==> src/rtl/alu181_pkg.sv <==
// rtl/alu181_pkg.sv - shared types and operation encodings for the serial 74181 sequencer
// Purpose: sequencer state enum and the S/M/Cn encodings of the common operations.
// Ports: none (package).
package alu181_pkg;

  typedef enum logic [1:0] {
    IDLE = 2'd0,
    RUN  = 2'd1,
    DONE = 2'd2
  } state_e;

  // Cn is the raw 74181 carry input: 1 means "no carry in".
  localparam logic [3:0] ADD_S  = 4'b1001;
  localparam logic       ADD_M  = 1'b0;
  localparam logic       ADD_CN = 1'b1;

  // SUB yields A-B; CMP yields A-B-1, i.e. all ones when A == B.
  localparam logic [3:0] SUB_S  = 4'b0110;
  localparam logic       SUB_M  = 1'b0;
  localparam logic       SUB_CN = 1'b0;

  localparam logic [3:0] CMP_S  = 4'b0110;
  localparam logic       CMP_M  = 1'b0;
  localparam logic       CMP_CN = 1'b1;

  // Logic-mode operations ignore Cn.
  localparam logic [3:0] XOR_S  = 4'b0110;
  localparam logic       XOR_M  = 1'b1;

  localparam logic [3:0] AND_S  = 4'b1011;
  localparam logic       AND_M  = 1'b1;

endpackage

==> src/rtl/ALU_74181_comb.sv <==
// rtl/ALU_74181_comb.sv - combinational 4-bit 74181-style ALU slice (active-high data)
// Purpose: one 4-bit 74181 slice evaluated combinationally.
// Ports:
//   a_i, b_i [3:0]  operands
//   s_i [3:0]       function select
//   m_i             mode: 0 arithmetic, 1 logic
//   cn_i            raw carry-in (active-low carry)
//   f_o [3:0]       result
//   cn4_o           raw carry-out Cn+4 (active-low carry)
//   aeqb_o          A=B output (AND of the F bits)
module ALU_74181_comb (
  input  logic [3:0] a_i,
  input  logic [3:0] b_i,
  input  logic [3:0] s_i,
  input  logic       m_i,
  input  logic       cn_i,
  output logic [3:0] f_o,
  output logic       cn4_o,
  output logic       aeqb_o
);

  logic [3:0] e_n;  // complement of per-bit generate
  logic [3:0] d_n;  // complement of per-bit propagate
  logic [4:0] c;    // active-high internal carries

  always_comb begin
    e_n  = ~((a_i & b_i & {4{s_i[3]}}) | (a_i & ~b_i & {4{s_i[2]}}));
    d_n  = ~(a_i | (b_i & {4{s_i[0]}}) | (~b_i & {4{s_i[1]}}));
    c    = '0;
    c[0] = ~cn_i;
    for (int i = 0; i < 4; i++) begin
      c[i+1] = ~e_n[i] | (~d_n[i] & c[i]);
    end
    // e_n ^ d_n is the half-sum of A and the selected B term; logic mode
    // presents its complement so that e.g. S=0110 gives A xor B.
    f_o = m_i ? ~(e_n ^ d_n) : (e_n ^ d_n ^ c[3:0]);
  end

  assign cn4_o  = ~c[4];
  assign aeqb_o = &f_o;

endmodule

==> src/rtl/alu181_serial_seq.sv <==
// rtl/alu181_serial_seq.sv - nibble-serial 74181 operation sequencer
// Purpose: runs a WIDTH-bit 74181 operation through one 4-bit slice, LSB nibble
//   first, one nibble per clock, with the slice carry chained through a register.
// Ports:
//   clk, rst_n                 clock, synchronous active-low reset
//   in_valid/in_ready          operation request handshake
//   a, b [WIDTH-1:0]           operands, latched on accept
//   s [3:0], m, cn             74181 select, mode, raw carry-in, latched on accept
//   out_valid/out_ready        result handshake
//   f [WIDTH-1:0]              result
//   cn_out                     raw Cn+4 of the last nibble
//   a_eq_b                     AND of the slice A=B outputs over all nibbles
module alu181_serial_seq
  import alu181_pkg::*;
#(
  parameter int NIBBLES = 4
) (
  input  logic                 clk,
  input  logic                 rst_n,
  input  logic                 in_valid,
  output logic                 in_ready,
  input  logic [4*NIBBLES-1:0] a,
  input  logic [4*NIBBLES-1:0] b,
  input  logic [3:0]           s,
  input  logic                 m,
  input  logic                 cn,
  output logic                 out_valid,
  input  logic                 out_ready,
  output logic [4*NIBBLES-1:0] f,
  output logic                 cn_out,
  output logic                 a_eq_b
);

  localparam int WIDTH = 4 * NIBBLES;
  localparam int IDXW  = (NIBBLES > 1) ? $clog2(NIBBLES) : 1;
  localparam logic [IDXW-1:0] LAST_IDX = IDXW'(NIBBLES - 1);

  state_e            state_q, state_d;
  logic [WIDTH-1:0]  a_q, b_q, res_q, res_d, f_q;
  logic [3:0]        s_q;
  logic              m_q;
  logic              carry_q;   // raw (active-low) carry into the current nibble
  logic              eq_q;
  logic [IDXW-1:0]   idx_q;
  logic              cn_out_q, aeq_q;

  logic [3:0]        slice_f;
  logic              slice_cn4, slice_eq;
  logic              accept, last_nib;

  ALU_74181_comb u_slice (
    .a_i    (a_q[{idx_q, 2'b00} +: 4]),
    .b_i    (b_q[{idx_q, 2'b00} +: 4]),
    .s_i    (s_q),
    .m_i    (m_q),
    .cn_i   (carry_q),
    .f_o    (slice_f),
    .cn4_o  (slice_cn4),
    .aeqb_o (slice_eq)
  );

  assign in_ready  = (state_q == IDLE) && rst_n;
  assign accept    = in_valid && in_ready;
  assign last_nib  = (idx_q == LAST_IDX);
  assign out_valid = (state_q == DONE);
  assign f         = f_q;
  assign cn_out    = cn_out_q;
  assign a_eq_b    = aeq_q;

  always_comb begin
    state_d = state_q;
    res_d   = res_q;
    res_d[{idx_q, 2'b00} +: 4] = slice_f;
    case (state_q)
      IDLE:    if (accept) state_d = RUN;
      RUN:     if (last_nib) state_d = DONE;
      DONE:    if (out_ready) state_d = IDLE;
      default: state_d = IDLE;
    endcase
  end

  always_ff @(posedge clk) begin
    if (!rst_n) begin
      state_q  <= IDLE;
      a_q      <= '0;
      b_q      <= '0;
      s_q      <= '0;
      m_q      <= 1'b0;
      carry_q  <= 1'b0;
      eq_q     <= 1'b0;
      idx_q    <= '0;
      res_q    <= '0;
      f_q      <= '0;
      cn_out_q <= 1'b0;
      aeq_q    <= 1'b0;
    end else begin
      state_q <= state_d;
      if (state_q == IDLE && accept) begin
        a_q     <= a;
        b_q     <= b;
        s_q     <= s;
        m_q     <= m;
        carry_q <= cn;
        eq_q    <= 1'b1;
        idx_q   <= '0;
        res_q   <= '0;
      end
      if (state_q == RUN) begin
        res_q   <= res_d;
        carry_q <= slice_cn4;
        eq_q    <= eq_q & slice_eq;
        idx_q   <= idx_q + IDXW'(1);
        // Outputs move only on the final nibble so they stay stable through DONE
        // and keep their values after the handshake.
        if (last_nib) begin
          f_q      <= res_d;
          cn_out_q <= slice_cn4;
          aeq_q    <= eq_q & slice_eq;
        end
      end
    end
  end

endmodule
==> config.mk <==
export PLATFORM = ihp-sg13g2
export DESIGN_NAME = alu181_serial_seq
export DESIGN_NICKNAME = d
export VERILOG_FILES = /design/src/rtl/alu181_pkg.sv /design/src/rtl/ALU_74181_comb.sv /design/src/rtl/alu181_serial_seq.sv
export SDC_FILE = /design/constraint.sdc
export NUM_CORES = 1
export LEC_CHECK = 0
export BUFFER_PORTS_ARGS = -buffer_cell sg13g2_buf_2
export CAP_MARGIN = 10
export CORE_UTILIZATION = 45
export CTS_CLUSTER_SIZE = 7
export DETAILED_ROUTE_END_ITERATION = 8
export PLACE_DENSITY = 0.76
export SETUP_SLACK_MARGIN = 0.4
export SLEW_MARGIN = 10
export SYNTH_ARGS = -nofsm -noshare
export SYNTH_HDL_FRONTEND = slang
export SYNTH_HIERARCHICAL = 1
export SYNTH_SLANG_ARGS = --single-unit
==> constraint.sdc <==
create_clock -name clk -period 1.9 [get_ports clk]
set_input_delay 0.285 -clock clk [delete_from_list [all_inputs] [get_ports clk]]
set_output_delay 0.285 -clock clk [all_outputs]
set_load 0.03 [all_outputs]
# Yosys cells after proc, flatten, opt, wreduce, memory -nomap -nowiden
# Index checks and enable logic that the tools add are counted.
[word_totals] elab_cells=80 regBits=77 inputBits=42
[classes] n_reduce_logical=8 muxes=14 bitwise_logic=34 n_shift=4 eq_ne=6 n_addsub=2
[ops] op="16-bit two-way mux" n=2
[ops] op="16-bit by 5-bit indexed part select with 4-bit output" n=2
[ops] op="4-bit bitwise AND" n=6
[ops] op="16-bit bitwise mux" n=1
[ops] op="4-bit inverter" n=4
[ops] op="4-bit by 6-bit variable shift with 16-bit output, first input constant" n=1
[ops] op="4-bit by 6-bit indexed part select with 16-bit output" n=1
[ops] op="4-bit OR" n=3
[ops] op="2-bit two-way mux" n=5
[ops] op="1-bit inverter" n=10
[ops] op="4-bit bitwise XOR" n=2
[ops] op="4-bit negator with 6-bit output" n=1
[ops] op="2-bit one-hot mux with 3 select lines" n=1
[ops] op="1-bit bitwise AND" n=5
[ops] op="2-bit equality test, second input constant" n=2
[ops] op="1-bit two-way mux" n=4
[ops] op="4-bit two-way mux" n=1
[ops] op="2-bit inequality test, second input constant" n=2
[ops] op="1-bit OR" n=4
[ops] op="4-bit AND reduction" n=1
[ops] op="1-bit logical AND" n=3
[ops] op="3-bit AND reduction" n=1
[ops] op="2-bit by 1-bit adder with 2-bit output, second input constant" n=1
[ops] op="2-bit by 1-bit equality test with 1-bit output, second input constant" n=1
[ops] op="other kinds (4)" n=4

# Depth between registers and ports, before layout
# Gate-level depths: netlist (run 1).
[logic_depth] ltp_word=17 ltp_mapped=10

# Modules after synthesis
# The synthesis (run 1) kept the hierarchy.
[modules_own_cells] module="alu181_serial_seq" area_per_inst_um2=6805.8 n_inst=1 cells_per_inst=370
[modules_own_cells] module="ALU_74181_comb" area_per_inst_um2=576.9 n_inst=1 cells_per_inst=48

# Least setup slack after synthesis (run 1)
# No wires, ideal clock.
[synth_path] kind="reg-to-reg" startpoint="reg idx_q[0]" endpoint="reg aeq_q, in the netlist a_eq_b" period_less_slack_ns=1.764 setup_ns=0.126 stages_incl_launch_ff=11 path_slack_ns=0.136 arrival_time_ns=1.638 path_cell_list="dfrbpq_1 -> buf_8 -> buf_4 -> mux4_1 -> mux2_1 -> o21ai_1 -> a221oi_1 -> or3_1 -> a221oi_1 -> nand4_1 -> a21oi_1"
[synth_between] elab_chain_len=16 elab_cells_between_ends=34 cone_classes="eq/ne (1); shift (2); mux (1); bitwise (28); reduce/logical (2)"
[synth_lines] item="start, declared" line="alu181_serial_seq.sv:44" text="logic [IDXW-1:0] idx_q;"
[synth_lines] item="start signal, assigned" line="alu181_serial_seq.sv:112" text="idx_q <= idx_q + IDXW'(1);"
[synth_lines] item="16-bit by 5-bit indexed part select with 4-bit output" line="alu181_serial_seq.sv:53" text=".b_i (b_q[{idx_q, 2'b00} +: 4]),"
[synth_lines] item="4-bit bitwise AND / 4-bit inverter (equally long branches)" line="ALU_74181_comb.sv:28, ALU_74181_comb.sv:27"
[synth_lines] item="4-bit OR (tied with other cells)" line="ALU_74181_comb.sv:28" text="d_n = ~(a_i | (b_i & {4{s_i[0]}}) | (~b_i & {4{s_i[1]}}));"
[synth_lines] item="4-bit OR / 4-bit bitwise AND (equally long branches)" line="ALU_74181_comb.sv:28, ALU_74181_comb.sv:27"
[synth_lines] item="4-bit inverter / 4-bit OR (equally long branches)" line="ALU_74181_comb.sv:28, ALU_74181_comb.sv:27"
[synth_lines] item="1-bit inverter / 4-bit inverter (equally long branches)" line="ALU_74181_comb.sv:32, ALU_74181_comb.sv:27"
[synth_lines] item="1-bit bitwise AND / 1-bit inverter (equally long branches)" line="ALU_74181_comb.sv:32" text="c[i+1] = ~e_n[i] | (~d_n[i] & c[i]);"
[synth_lines] item="1-bit OR" line="ALU_74181_comb.sv:32"
[synth_lines] item="1-bit bitwise AND" line="ALU_74181_comb.sv:32"
[synth_lines] item="1-bit OR" line="ALU_74181_comb.sv:32"
[synth_lines] item="1-bit bitwise AND" line="ALU_74181_comb.sv:32"
[synth_lines] item="1-bit OR" line="ALU_74181_comb.sv:32"
[synth_lines] item="4-bit bitwise XOR" line="ALU_74181_comb.sv:36" text="f_o = m_i ? ~(e_n ^ d_n) : (e_n ^ d_n ^ c[3:0]);"
[synth_lines] item="4-bit two-way mux (*)" line="ALU_74181_comb.sv:36"
[synth_lines] item="4-bit AND reduction (*)" line="ALU_74181_comb.sv:40" text="assign aeqb_o = &f_o;"
[synth_lines] item="net slice_eq" line="alu181_serial_seq.sv:48" text="logic slice_cn4, slice_eq;"
[synth_lines] item="1-bit bitwise AND (*)" line="alu181_serial_seq.sv:118" text="aeq_q <= eq_q & slice_eq;"
[synth_lines] item="end signal, assigned" line="alu181_serial_seq.sv:118"
[synth_lines] item="end, declared" line="alu181_serial_seq.sv:45" text="logic cn_out_q, aeq_q;"
# The timed path passes the listed nets; every way through them passes the cells marked *.
# A chain may end at the register's enable or synchronous reset.

# Worst setup path after layout (run 1)
[layout_path] startpoint="reg idx_q[0]" endpoint="reg eq_q"
[layout_between] elab_chain_len=17 elab_cells_between_ends=33 cone_classes="shift (2); mux (2); bitwise (28); reduce/logical (1)"
[layout_lines] item="16-bit by 5-bit indexed part select with 4-bit output" line="alu181_serial_seq.sv:53"
[layout_lines] item="4-bit bitwise AND / 4-bit inverter (equally long branches)" line="ALU_74181_comb.sv:28, ALU_74181_comb.sv:27"
[layout_lines] item="4-bit OR (tied with other cells)" line="ALU_74181_comb.sv:28"
[layout_lines] item="4-bit OR / 4-bit bitwise AND (equally long branches)" line="ALU_74181_comb.sv:28, ALU_74181_comb.sv:27"
[layout_lines] item="4-bit inverter / 4-bit OR (equally long branches)" line="ALU_74181_comb.sv:28, ALU_74181_comb.sv:27"
[layout_lines] item="1-bit inverter / 4-bit inverter (equally long branches)" line="ALU_74181_comb.sv:32, ALU_74181_comb.sv:27"
[layout_lines] item="1-bit bitwise AND / 1-bit inverter (equally long branches)" line="ALU_74181_comb.sv:32"
[layout_lines] item="1-bit OR" line="ALU_74181_comb.sv:32"
[layout_lines] item="[2 not listed]"
[layout_lines] item="1-bit bitwise AND" line="ALU_74181_comb.sv:32"
[layout_lines] item="1-bit OR" line="ALU_74181_comb.sv:32"
[layout_lines] item="4-bit bitwise XOR" line="ALU_74181_comb.sv:36"
[layout_lines] item="4-bit two-way mux (*)" line="ALU_74181_comb.sv:36"
[layout_lines] item="4-bit AND reduction (*)" line="ALU_74181_comb.sv:40"
[layout_lines] item="net slice_eq" line="alu181_serial_seq.sv:48"
[layout_lines] item="1-bit bitwise AND (*)" line="alu181_serial_seq.sv:111" text="eq_q <= eq_q & slice_eq;"
[layout_lines] item="1-bit two-way mux (*)" line="alu181_serial_seq.sv:108" text="if (state_q == RUN) begin"
[layout_lines] item="end signal, assigned" line="alu181_serial_seq.sv:111"
[layout_lines] item="end, declared" line="alu181_serial_seq.sv:43" text="logic eq_q;"
# Marked as above.

==> results of run 1 <==
-- synthesized netlist by cell type, types with 2 or more instances --
master	n	area (sq um)
a22oi_1	2	21.7
or3_1	2	25.4
and2_1	10	90.7
a21o_1	13	165
nand2b_1	4	36.3
nand3_1	57	517
nand2_1	19	138
inv_1	12	65.3
buf_1	8	58.1
buf_4	6	87.1
buf_2	17	154
a221oi_1	16	232
nor2b_1	5	45.4
or2_1	3	27.2
mux4_1	11	419
dfrbpq_1	73	3580
o21ai_1	63	572
buf_8	12	283
nor2_1	8	58.1
a21oi_1	61	553
mux2_1	6	109
nor3_1	3	27.2
-- what timing repair did --
action                                  in CTS  in global routing
pin swaps                                    5                  3
hold endpoints to repair                     0                  0
endpoints found under the setup margin      19                 16
setup buffers                                6                  2
resized for setup                            8                  1
-- registers in the layout, indices dropped and copies added (netlist names), 2 cells and up --
| name | cells |
|---|---|
| s_q | 4 |
| a_q | 16 |
| idx_q | 2 |
| state_q | 2 |
| f | 16 |
| b_q | 16 |
| res_q | 12 |
-- kinds of logic after synthesis --
kind of cell           count (synthesis)
flip-flops                            73
multiplexers                          18
AO/OA/AOI/OAI                        155
AND/OR/NAND/NOR                      114
buffers and inverters                 56
XOR/XNOR                               1
other                                  1
-- report_power, final --
group	internal (uW)	switching, uW
combinational	140	184
sequential	2140	29.4
clock	645	420
-- through the flow --
stage / total power [uW] / util (%) / worst slack, ps
6_report: 3560 / 55.1 / 188
3_3_place_gp: 2490 / 51.8 / 130
2_1_floorplan: 2440 / - / 228
3_5_place_dp: 2500 / 51.8 / 37.9
5_1_grt: 3680 / 55.1 / 91.6
4_1_cts: 3570 / 54.9 / 246
-- layer usage --
metal,vias up,GRT usage [%]
Metal5,-,0
Metal4,0,0
Metal3,93,11.9
Metal2,1627,19.2
Metal1,1867,-
-- critical path, stage by stage, from the launching register on --
cell and delay [ps]:
dfrbpq_2 250, mux4_1 310, mux2_2 190, a22oi_1 70, a221oi_1 230, o21ai_1 110, a221oi_1 200, buf_1 110
o21ai_1 60, a21oi_1 60
-- worst paths after layout --
kind | to | start | cells after the start | slack, ps
worst max-delay path | eq_q$_SDFFE_PN0P_ | idx_q[0]$_SDFFE_PN0P_ | 9 | 190
worst max register to register | eq_q$_SDFFE_PN0P_ | idx_q[0]$_SDFFE_PN0P_ | 9 | 190
worst min-delay path | a_q[12]$_SDFFE_PN0P_ | a[12] | 3 | 130
worst min register to register | f[11]$_SDFFE_PN0P_ | res_q[11]$_SDFFE_PN0P_ | 2 | 300
-- area by class of cell --
| class | instances | area, sq um | share of cell area, % |
|---|---|---|---|
| Tie cell | 73 | 530 | 6.04 |
| Inverter | 12 | 65.3 | 0.745 |
| Timing Repair Buffer | 125 | 1040 | 11.9 |
| Multi-Input combinational cell | 288 | 3120 | 35.6 |
| Clock buffer | 17 | 392 | 4.47 |
| Clock inverter | 7 | 38.1 | 0.434 |
| Sequential cell | 73 | 3580 | 40.8 |
==> summary.md, run 1 <==
| Metric | Value |
|---|---|
| Most common cell after layout, fill and taps aside | tiehi |
| Clk root buf | buf_4 |
| CTS Hold Buffers Added | 0 |
| Cell total after placement | 563 |
| Clk sinks | 73 |
| FF+latch count, synth | 73 |
| Fin crit share | 90.1% |
| Final min period | 1710 ps |
| Top sig layer | Metal4 |
| Die area | 26600 sq um |
| Fin. Hold Viols | 0 |
| Die W | 163 um |
| CP endpoint kind | register |
| Netlist cell types | 29 |
| Avg WL per Cell | 24.2 um |
| Rows | 33 |
| Critical path arrival | 1920 ps |
| Initial core utilization | 46.4% |
| GP Congestion | 0.515 |
| CTS Buffer Depth | 2 |
| Top_reg_cell synth | dfrbpq_1 |
| Vias in the first global route | 3730 |
| Die height | 163 um |
| Violated checks | fanout limit |
| All-Layer GR Usage | 7.58% |
| Max Cap Viol | 0 |
| CTS Buf Count | 17 |
| Crit Path Category | reg -> reg |
| H-tree depth | 4 |
| Largest net degree at the start of global routing | 17 |
| Grt ovf | 0 |
| Max-fanout violation count | 1 |
| Largest family of logic cells by synthesized area | compound AO/OA/AOI/OAI gates |
| Post-synthesis xor/xnor area fraction | 0.197% |
| Residual DRC | 0 |
| CTS tree | done |
| Simple-Gate Fraction of Synth Area | 13.5% |
| Syn avg cell area | 17.7 sq um |
| Setup_tns | 0 ps |
| Pins over their slew limit | 0 |
| Slew @ Worst Pin | 305 ps |
| Initial DRC Count | 206 |
| Critical Path Fanout Max | 5 |
| TAP cells | 0 |
| Crit path required time | 2110 ps |
| Metal2 Routed Length | 7650 um |
| # setup viols final | 0 |
| Fin Hold WS | 127 ps |
| Fin cells | 595 |
| Post-DR vias/cell | 6.03 |
| Synth warn | 4 |
| DR WL Metal4 | 443 um |
| DRT antenna net count | 0 |
| FILL cells | 874 |
| IO Count | 62 |
| Rel. slew slack | 87.8% |
| Area Growth Syn to Fin | 18.8% |
| Post-layout nets | 632 |
| Detailed Place HPWL | 11500 um |
| PortBufs | 61 |
| CTS clock-pin slew for the worst setup and hold paths | 30 ps |
| HP Class | in -> reg |
| Final WL | 14400 um |
| Critical Path Start Type | register |
| Worst vdd ir | 2.77 mV |
| Power Dens Cells | 406 nW/um^2 |
| Worst-Skew Late Latency | 330 ps |
| Post-Place Cell Area | 8250 sq um |
| First-pass GRT wire length | 23100 um |
| Post-synthesis sequential area ratio | 48.4% |
| Layout cell share with drive strength beyond 1 | 15.8% |
| Cell Area, Synth | 7380 sq um |
| Clock skew | 5.08 ps |
| Most frequent cells in the layout | tiehi (73), dfrbpq_1 (71), buf_2 (66), o21ai_1 (63), a21oi_1 (61) |
| LEAKAGE | 0.492 uW |
| Initial antenna violation count | 0 |
| Outcome | finished, violations left |
| Compound-Gate Fraction of Synth Area | 20.9% |
| Multiplexer area fraction after synthesis | 7.42% |
| Core area | 15900 sq um |
| Routed vias | 3587 |
| Unrepaired setup endpoints after global routing | true |
| Maximum clock frequency | 584 MHz |
| Final instance area | 8770 sq um |
| Initial DRT Pass Iterations | 5 |
| Final antenna diode count | 0 |
| Synthesized instance count | 418 |
| DR WL Metal3 | 6310 um |
Power figures use the tool's default switching activity.
==> run 2: changes to the inputs <==
- CORE_UTILIZATION: 45 -> 50
- PLACE_DENSITY: 0.76 -> 0.83
==> summary.md, run 2 (synthesis results as in run 1) <==
| Metric | Value |
|---|---|
| Final min period | 1820 ps |
| Die area | 24500 sq um |
| Initial core utilization | 52.1% |
| Core area | 14200 sq um |
| Fin crit share | 95.7% |
| CTS Buf Count | 17 |
| Fin Hold WS | 126 ps |
| Critical path arrival | 2020 ps |
| Initial DRC Count | 323 |
| Hold endpoint | s_q[2]$_SDFFE_PN0P_ |
| DRT antenna net count | 0 |
| Crit Path Category | reg -> reg |
| All-Layer GR Usage | 8.23% |
| HP Class | in -> reg |
| Post-place setup slack | 49.2 ps |
| Min-Delay Path Depth | 3 |
| IO Count | 62 |
| Clk root buf | buf_4 |
| Post-DR vias/cell | 6.21 |
| Hold Startpoint | s[2] |
| Reg2Reg Depth | 9 |
| Reg area | 3580 sq um |
| Worst-Skew Late Latency | 330 ps |
| Cell total after placement | 561 |
| Most common cell after layout, fill and taps aside | tiehi |
| GP Congestion | 0.508 |
| H-tree depth | 4 |
| Worst R2R Setup Slack | 80 ps |
| Residual DRC | 0 |
| Detailed Place HPWL | 11400 um |
| Worst vdd ir | 7.19 mV |
| Vias in the first global route | 3702 |
| Final WS setup | 82.0 ps |
| Layout cell share with drive strength beyond 1 | 15.8% |
| Critical Path Start Type | register |
| Final antenna diode count | 0 |
| Die W | 157 um |
| Initial DRT Pass Iterations | 5 |
| Clock skew | 5.71 ps |
| Design Power | 3570 uW |
| Rows | 31 |
| FILL cells | 753 |
| Rel. slew slack | 83.4% |
| TAP cells | 0 |
| Max Cap Viol | 0 |
| Area of the multi-input gates | 3120 sq um |
| Cell Chain, Critical Path | mux4_1, mux2_1, o21ai_1, a221oi_1, or3_1, a221oi_1, buf_1, o21ai_1, a21oi_1 |
| Fin. Hold Viols | 0 |
| Slowest CP cell | mux4_1 |
| Crit path required time | 2100 ps |
| Largest net degree at the start of global routing | 17 |
| Grt ovf | 0 |
| Max-fanout violation count | 1 |
| Fin cells | 595 |
| # setup viols final | 0 |
| CTS tree | done |
| Reg-to-Reg End | eq_q$_SDFFE_PN0P_ |
| First-pass GRT wire length | 22900 um |
| Clk sinks | 73 |
| Power Dens Cells | 405 nW/um^2 |
| Most frequent cells in the layout | tiehi (73), dfrbpq_1 (71), o21ai_1 (63), buf_2 (63), a21oi_1 (61) |
| CTS Hold Buffers Added | 0 |
| Routed vias | 3694 |
| CP endpoint kind | register |
| Critical Path Fanout Max | 4 |
| Maximum clock frequency | 550 MHz |
| Crit-path max cell delay | 300 ps |
| Avg WL per Cell | 24.6 um |
| R2R Path Start | idx_q[0]$_SDFFE_PN0P_ |
| Setup_tns | 0 ps |
| Unrepaired setup endpoints after global routing | true |
| CTS Buffer Depth | 2 |
| Violated checks | fanout limit |
| Final WL | 14600 um |
| Die height | 157 um |
| CTS clock-pin slew for the worst setup and hold paths | 40 ps |
| Outcome | finished, violations left |
| Area Growth Syn to Fin | 19.2% |
| Initial antenna violation count | 0 |
| PortBufs | 61 |
| Slew @ Worst Pin | 416 ps |
| Pins over their slew limit | 0 |
| LEAKAGE | 0.377 uW |
| Post-layout nets | 632 |
-- run 2: worst max path at each step --
| stage | startpoint | to | slack [ps] | cells past startpoint |
|---|---|---|---|---|
| finish | idx_q[0]$_SDFFE_PN0P_ | eq_q$_SDFFE_PN0P_ | 80 | 9 |
| global route | idx_q[0]$_SDFFE_PN0P_ | eq_q$_SDFFE_PN0P_ | 20 | 9 |
| floorplan | idx_q[0]$_SDFFE_PN0P_ | a_eq_b$_SDFFE_PN0P_ | 230 | 10 |
| global placement | idx_q[0]$_SDFFE_PN0P_ | a_eq_b$_SDFFE_PN0P_ | 150 | 8 |
| CTS | idx_q[0]$_SDFFE_PN0P_ | a_eq_b$_SDFFE_PN0P_ | 250 | 8 |
| detailed placement | idx_q[0]$_SDFFE_PN0P_ | a_eq_b$_SDFFE_PN0P_ | 50 | 8 |
-- run 2: report_power, final --
group	internal (uW)	switching, uW
registers	2140	28.2
logic	143	190
clock network	645	419
total	2930	637
-- run 2: worst max-delay path, delay by kind of cell (launching register included) --
| family | cells | cell delay (ps) |
|---|---|---|
| multiplexers | 2 | 450 |
| AO/OA/AOI/OAI | 5 | 700 |
| AND/OR/NAND/NOR | 1 | 180 |
| buffers and inverters | 1 | 120 |
| flip-flops | 1 | 240 |
-- run 2: routing by layer --
layer	part of all wire (%)	GRT usage [%]	vias up	wire length (um)
Metal3	41	12.1	148	6050
Metal4	5.2	0	2	760
Metal1	-	-	1860	-
Metal5	0.041	0	-	6
Metal2	53	22.0	1684	7830
-- run 2: timing repair --
action	CTS	global route
gates resized for setup	7	4
pin swaps	3	7
setup buffers	7	3
gates cloned	0	0
endpoints found under the setup margin	19	16
-- run 2: cell type report --
class	count	area share, %
flip-flops and latches	73	40.7
multi-input cells	288	35.4
repair buffers	125	12.2
tie cells	73	6.02
clock buffers	17	4.45
inverters	12	0.742
clock inverters	7	0.433
-- run 2: through the flow --
| step | cell area (sq um) | util [%] |
|---|---|---|
| final | 8800 | 62.1 |
| after global routing | 8800 | 62.1 |
| after CTS | 8760 | 61.8 |
| after detailed placement | 8240 | 58.2 |
| after global placement | 8240 | 58.2 |
| after floorplan | 7940 | - |
==> run 3: changes to the inputs <==
- CELL_PAD_IN_SITES_DETAIL_PLACEMENT: default -> 1
- CELL_PAD_IN_SITES_GLOBAL_PLACEMENT: default -> 2
- CORE_UTILIZATION: 50 -> 39
- GPL_TIMING_DRIVEN: default -> 0
- PLACE_DENSITY: 0.83 -> 0.92
==> summary.md, run 3 (synthesis results as in run 1) <==
| Metric | Value |
|---|---|
| Outcome | finished, violations left |
| Violated checks | fanout limit, setup timing |
| R2R Path Start | idx_q[0]$_SDFFE_PN0P_ |
| FILL cells | 1310 |
| Layout cell share with drive strength beyond 1 | 22.1% |
| HP Class | in -> reg |
| Critical Path Start Type | register |
| Most common cell after layout, fill and taps aside | buf_2 |
| # setup viols final | 6 |
| IO Count | 62 |
| TAP cells | 0 |
| Largest net degree at the start of global routing | 17 |
| CP endpoint kind | register |
| CTS clock-pin slew for the worst setup and hold paths | 30 ps |
| Vias in the first global route | 4039 |
| DRT antenna net count | 0 |
| DR WL Metal4 | 530 um |
| Hold endpoint | a_q[0]$_SDFFE_PN0P_ |
| Post-Place Cell Area | 8740 sq um |
| Slew @ Worst Pin | 215 ps |
| Max-fanout violation count | 1 |
| First-pass GRT wire length | 27000 um |
| Core area | 18700 sq um |
| Grt ovf | 0 |
| Die area | 29800 sq um |
| Post-place setup slack | -458 ps |
| Cell total after placement | 585 |
| Fin cells | 634 |
| Post-layout nets | 671 |
| Unrepaired setup endpoints after global routing | true |
| Reg2Reg Depth | 15 |
| Most frequent cells in the layout | buf_2 (83), tiehi (73), dfrbpq_1 (69), o21ai_1 (63), a21oi_1 (61) |
| Die height | 173 um |
| GP Congestion | 0.497 |
| LEAKAGE | 0.569 uW |
| Final WS setup | -29.9 ps |
| Detailed Place HPWL | 13400 um |
| Metal2 Routed Length | 9340 um |
| Residual DRC | 0 |
| H-tree depth | 4 |
| Final instance area | 9470 sq um |
| PortBufs | 61 |
| Routed vias | 3711 |
| Crit Path Category | reg -> reg |
| Initial DRC Count | 202 |
| All-Layer GR Usage | 8.16% |
| Layout Utilization | 50.7% |
| CTS tree | done |
| Worst-Skew Late Latency | 340 ps |
| CTS Buf Count | 17 |
| Critical Path Fanout Max | 5 |
| Hold Startpoint | a[0] |
| Min-Delay Path Depth | 3 |
| Reg-to-Reg End | res_q[3]$_SDFFE_PN0P_ |
| Final min period | 1930 ps |
| Max Cap Viol | 0 |
| Avg WL per Cell | 27.0 um |
| Final antenna diode count | 0 |
| Final WL | 17100 um |
| Maximum clock frequency | 518 MHz |
| Post-DR vias/cell | 5.85 |
| Pins over their slew limit | 0 |
| Fin Hold WS | 113 ps |
| Power Dens Cells | 387 nW/um^2 |
| Rel. slew slack | 91.4% |
| Die W | 173 um |
| Initial antenna violation count | 0 |
| Critical path arrival | 2150 ps |
| Area Growth Syn to Fin | 28.3% |
| Rows | 36 |
| Initial DRT Pass Iterations | 4 |
| Clk root buf | buf_4 |
| CTS Buffer Depth | 2 |
| Crit path required time | 2120 ps |
| Fin. Hold Viols | 0 |
| DR WL Metal3 | 7250 um |
| Initial core utilization | 39.5% |
| Clock skew | 11.5 ps |
| Worst vdd ir | 4.28 mV |
| Worst R2R Setup Slack | -30 ps |
| Clk sinks | 73 |
| Fin crit share | 102% |
## run 3: worst max-delay path, stage by stage, from the launching register on
cell      delay [ps]
dfrbpq_2         190
buf_8             70
buf_16            60
buf_16            70
mux4_1           270
buf_2            110
mux2_2           140
a22oi_1           60
a221oi_1         230
o21ai_1          120
buf_1             90
buf_1             70
buf_2             70
nand2_2           40
and2_2           120
a21o_1           110
## run 3: layout make-up
cell class / instances / area [sq um] / area share (%)
buffer: 44 / 666 / 7.03
clock buffer: 17 / 392 / 4.14
clock inverter: 7 / 38.1 / 0.402
inverter: 12 / 65.3 / 0.690
multi-input combinational: 288 / 3130 / 33.0
sequential: 73 / 3580 / 37.8
tie: 73 / 530 / 5.59
timing repair buffer: 120 / 1070 / 11.3
## run 3: what timing repair did
action	4_1_cts	5_1_grt
hold buffers	0	0
pin swaps	16	8
resized for setup	17	9
endpoints found under the setup margin	21	26
setup buffers	15	8
## run 3: worst max path at each step
stage	endpoint	depth (start not counted)	slack [ps]	start
2_1_floorplan	a_eq_b$_SDFFE_PN0P_	10	230	idx_q[0]$_SDFFE_PN0P_
3_3_place_gp	a_eq_b$_SDFFE_PN0P_	10	-10	idx_q[0]$_SDFFE_PN0P_
3_5_place_dp	a_eq_b$_SDFFE_PN0P_	11	-460	idx_q[0]$_SDFFE_PN0P_
4_1_cts	a_eq_b$_SDFFE_PN0P_	12	-30	idx_q[0]$_SDFFE_PN0P_
5_1_grt	res_q[11]$_SDFFE_PN0P_	15	-160	idx_q[0]$_SDFFE_PN0P_
6_report	res_q[3]$_SDFFE_PN0P_	15	-30	idx_q[0]$_SDFFE_PN0P_
## run 3: metrics by stage
stage               TNS (ps)  total power [uW]
floorplan                  0              2440
global placement       -12.9              2540
detailed placement     -4010              2570
CTS                    -37.1              3670
global route           -1140              3800
finish                  -102              3660
## run 3: layer usage
layer   global-route usage (%)  part of all wire (%)  vias to the layer above
Metal1                       -                     -                     1942
Metal2                    21.3                    55                     1679
Metal3                    12.3                    42                       88
Metal4                       0                   3.1                        2
Metal5                       0                 0.023                        -
## run 3: power by group
part | internal [uW] | switching [uW]
combinational | 203 | 221
sequential | 2140 | 24.6
clock | 646 | 425
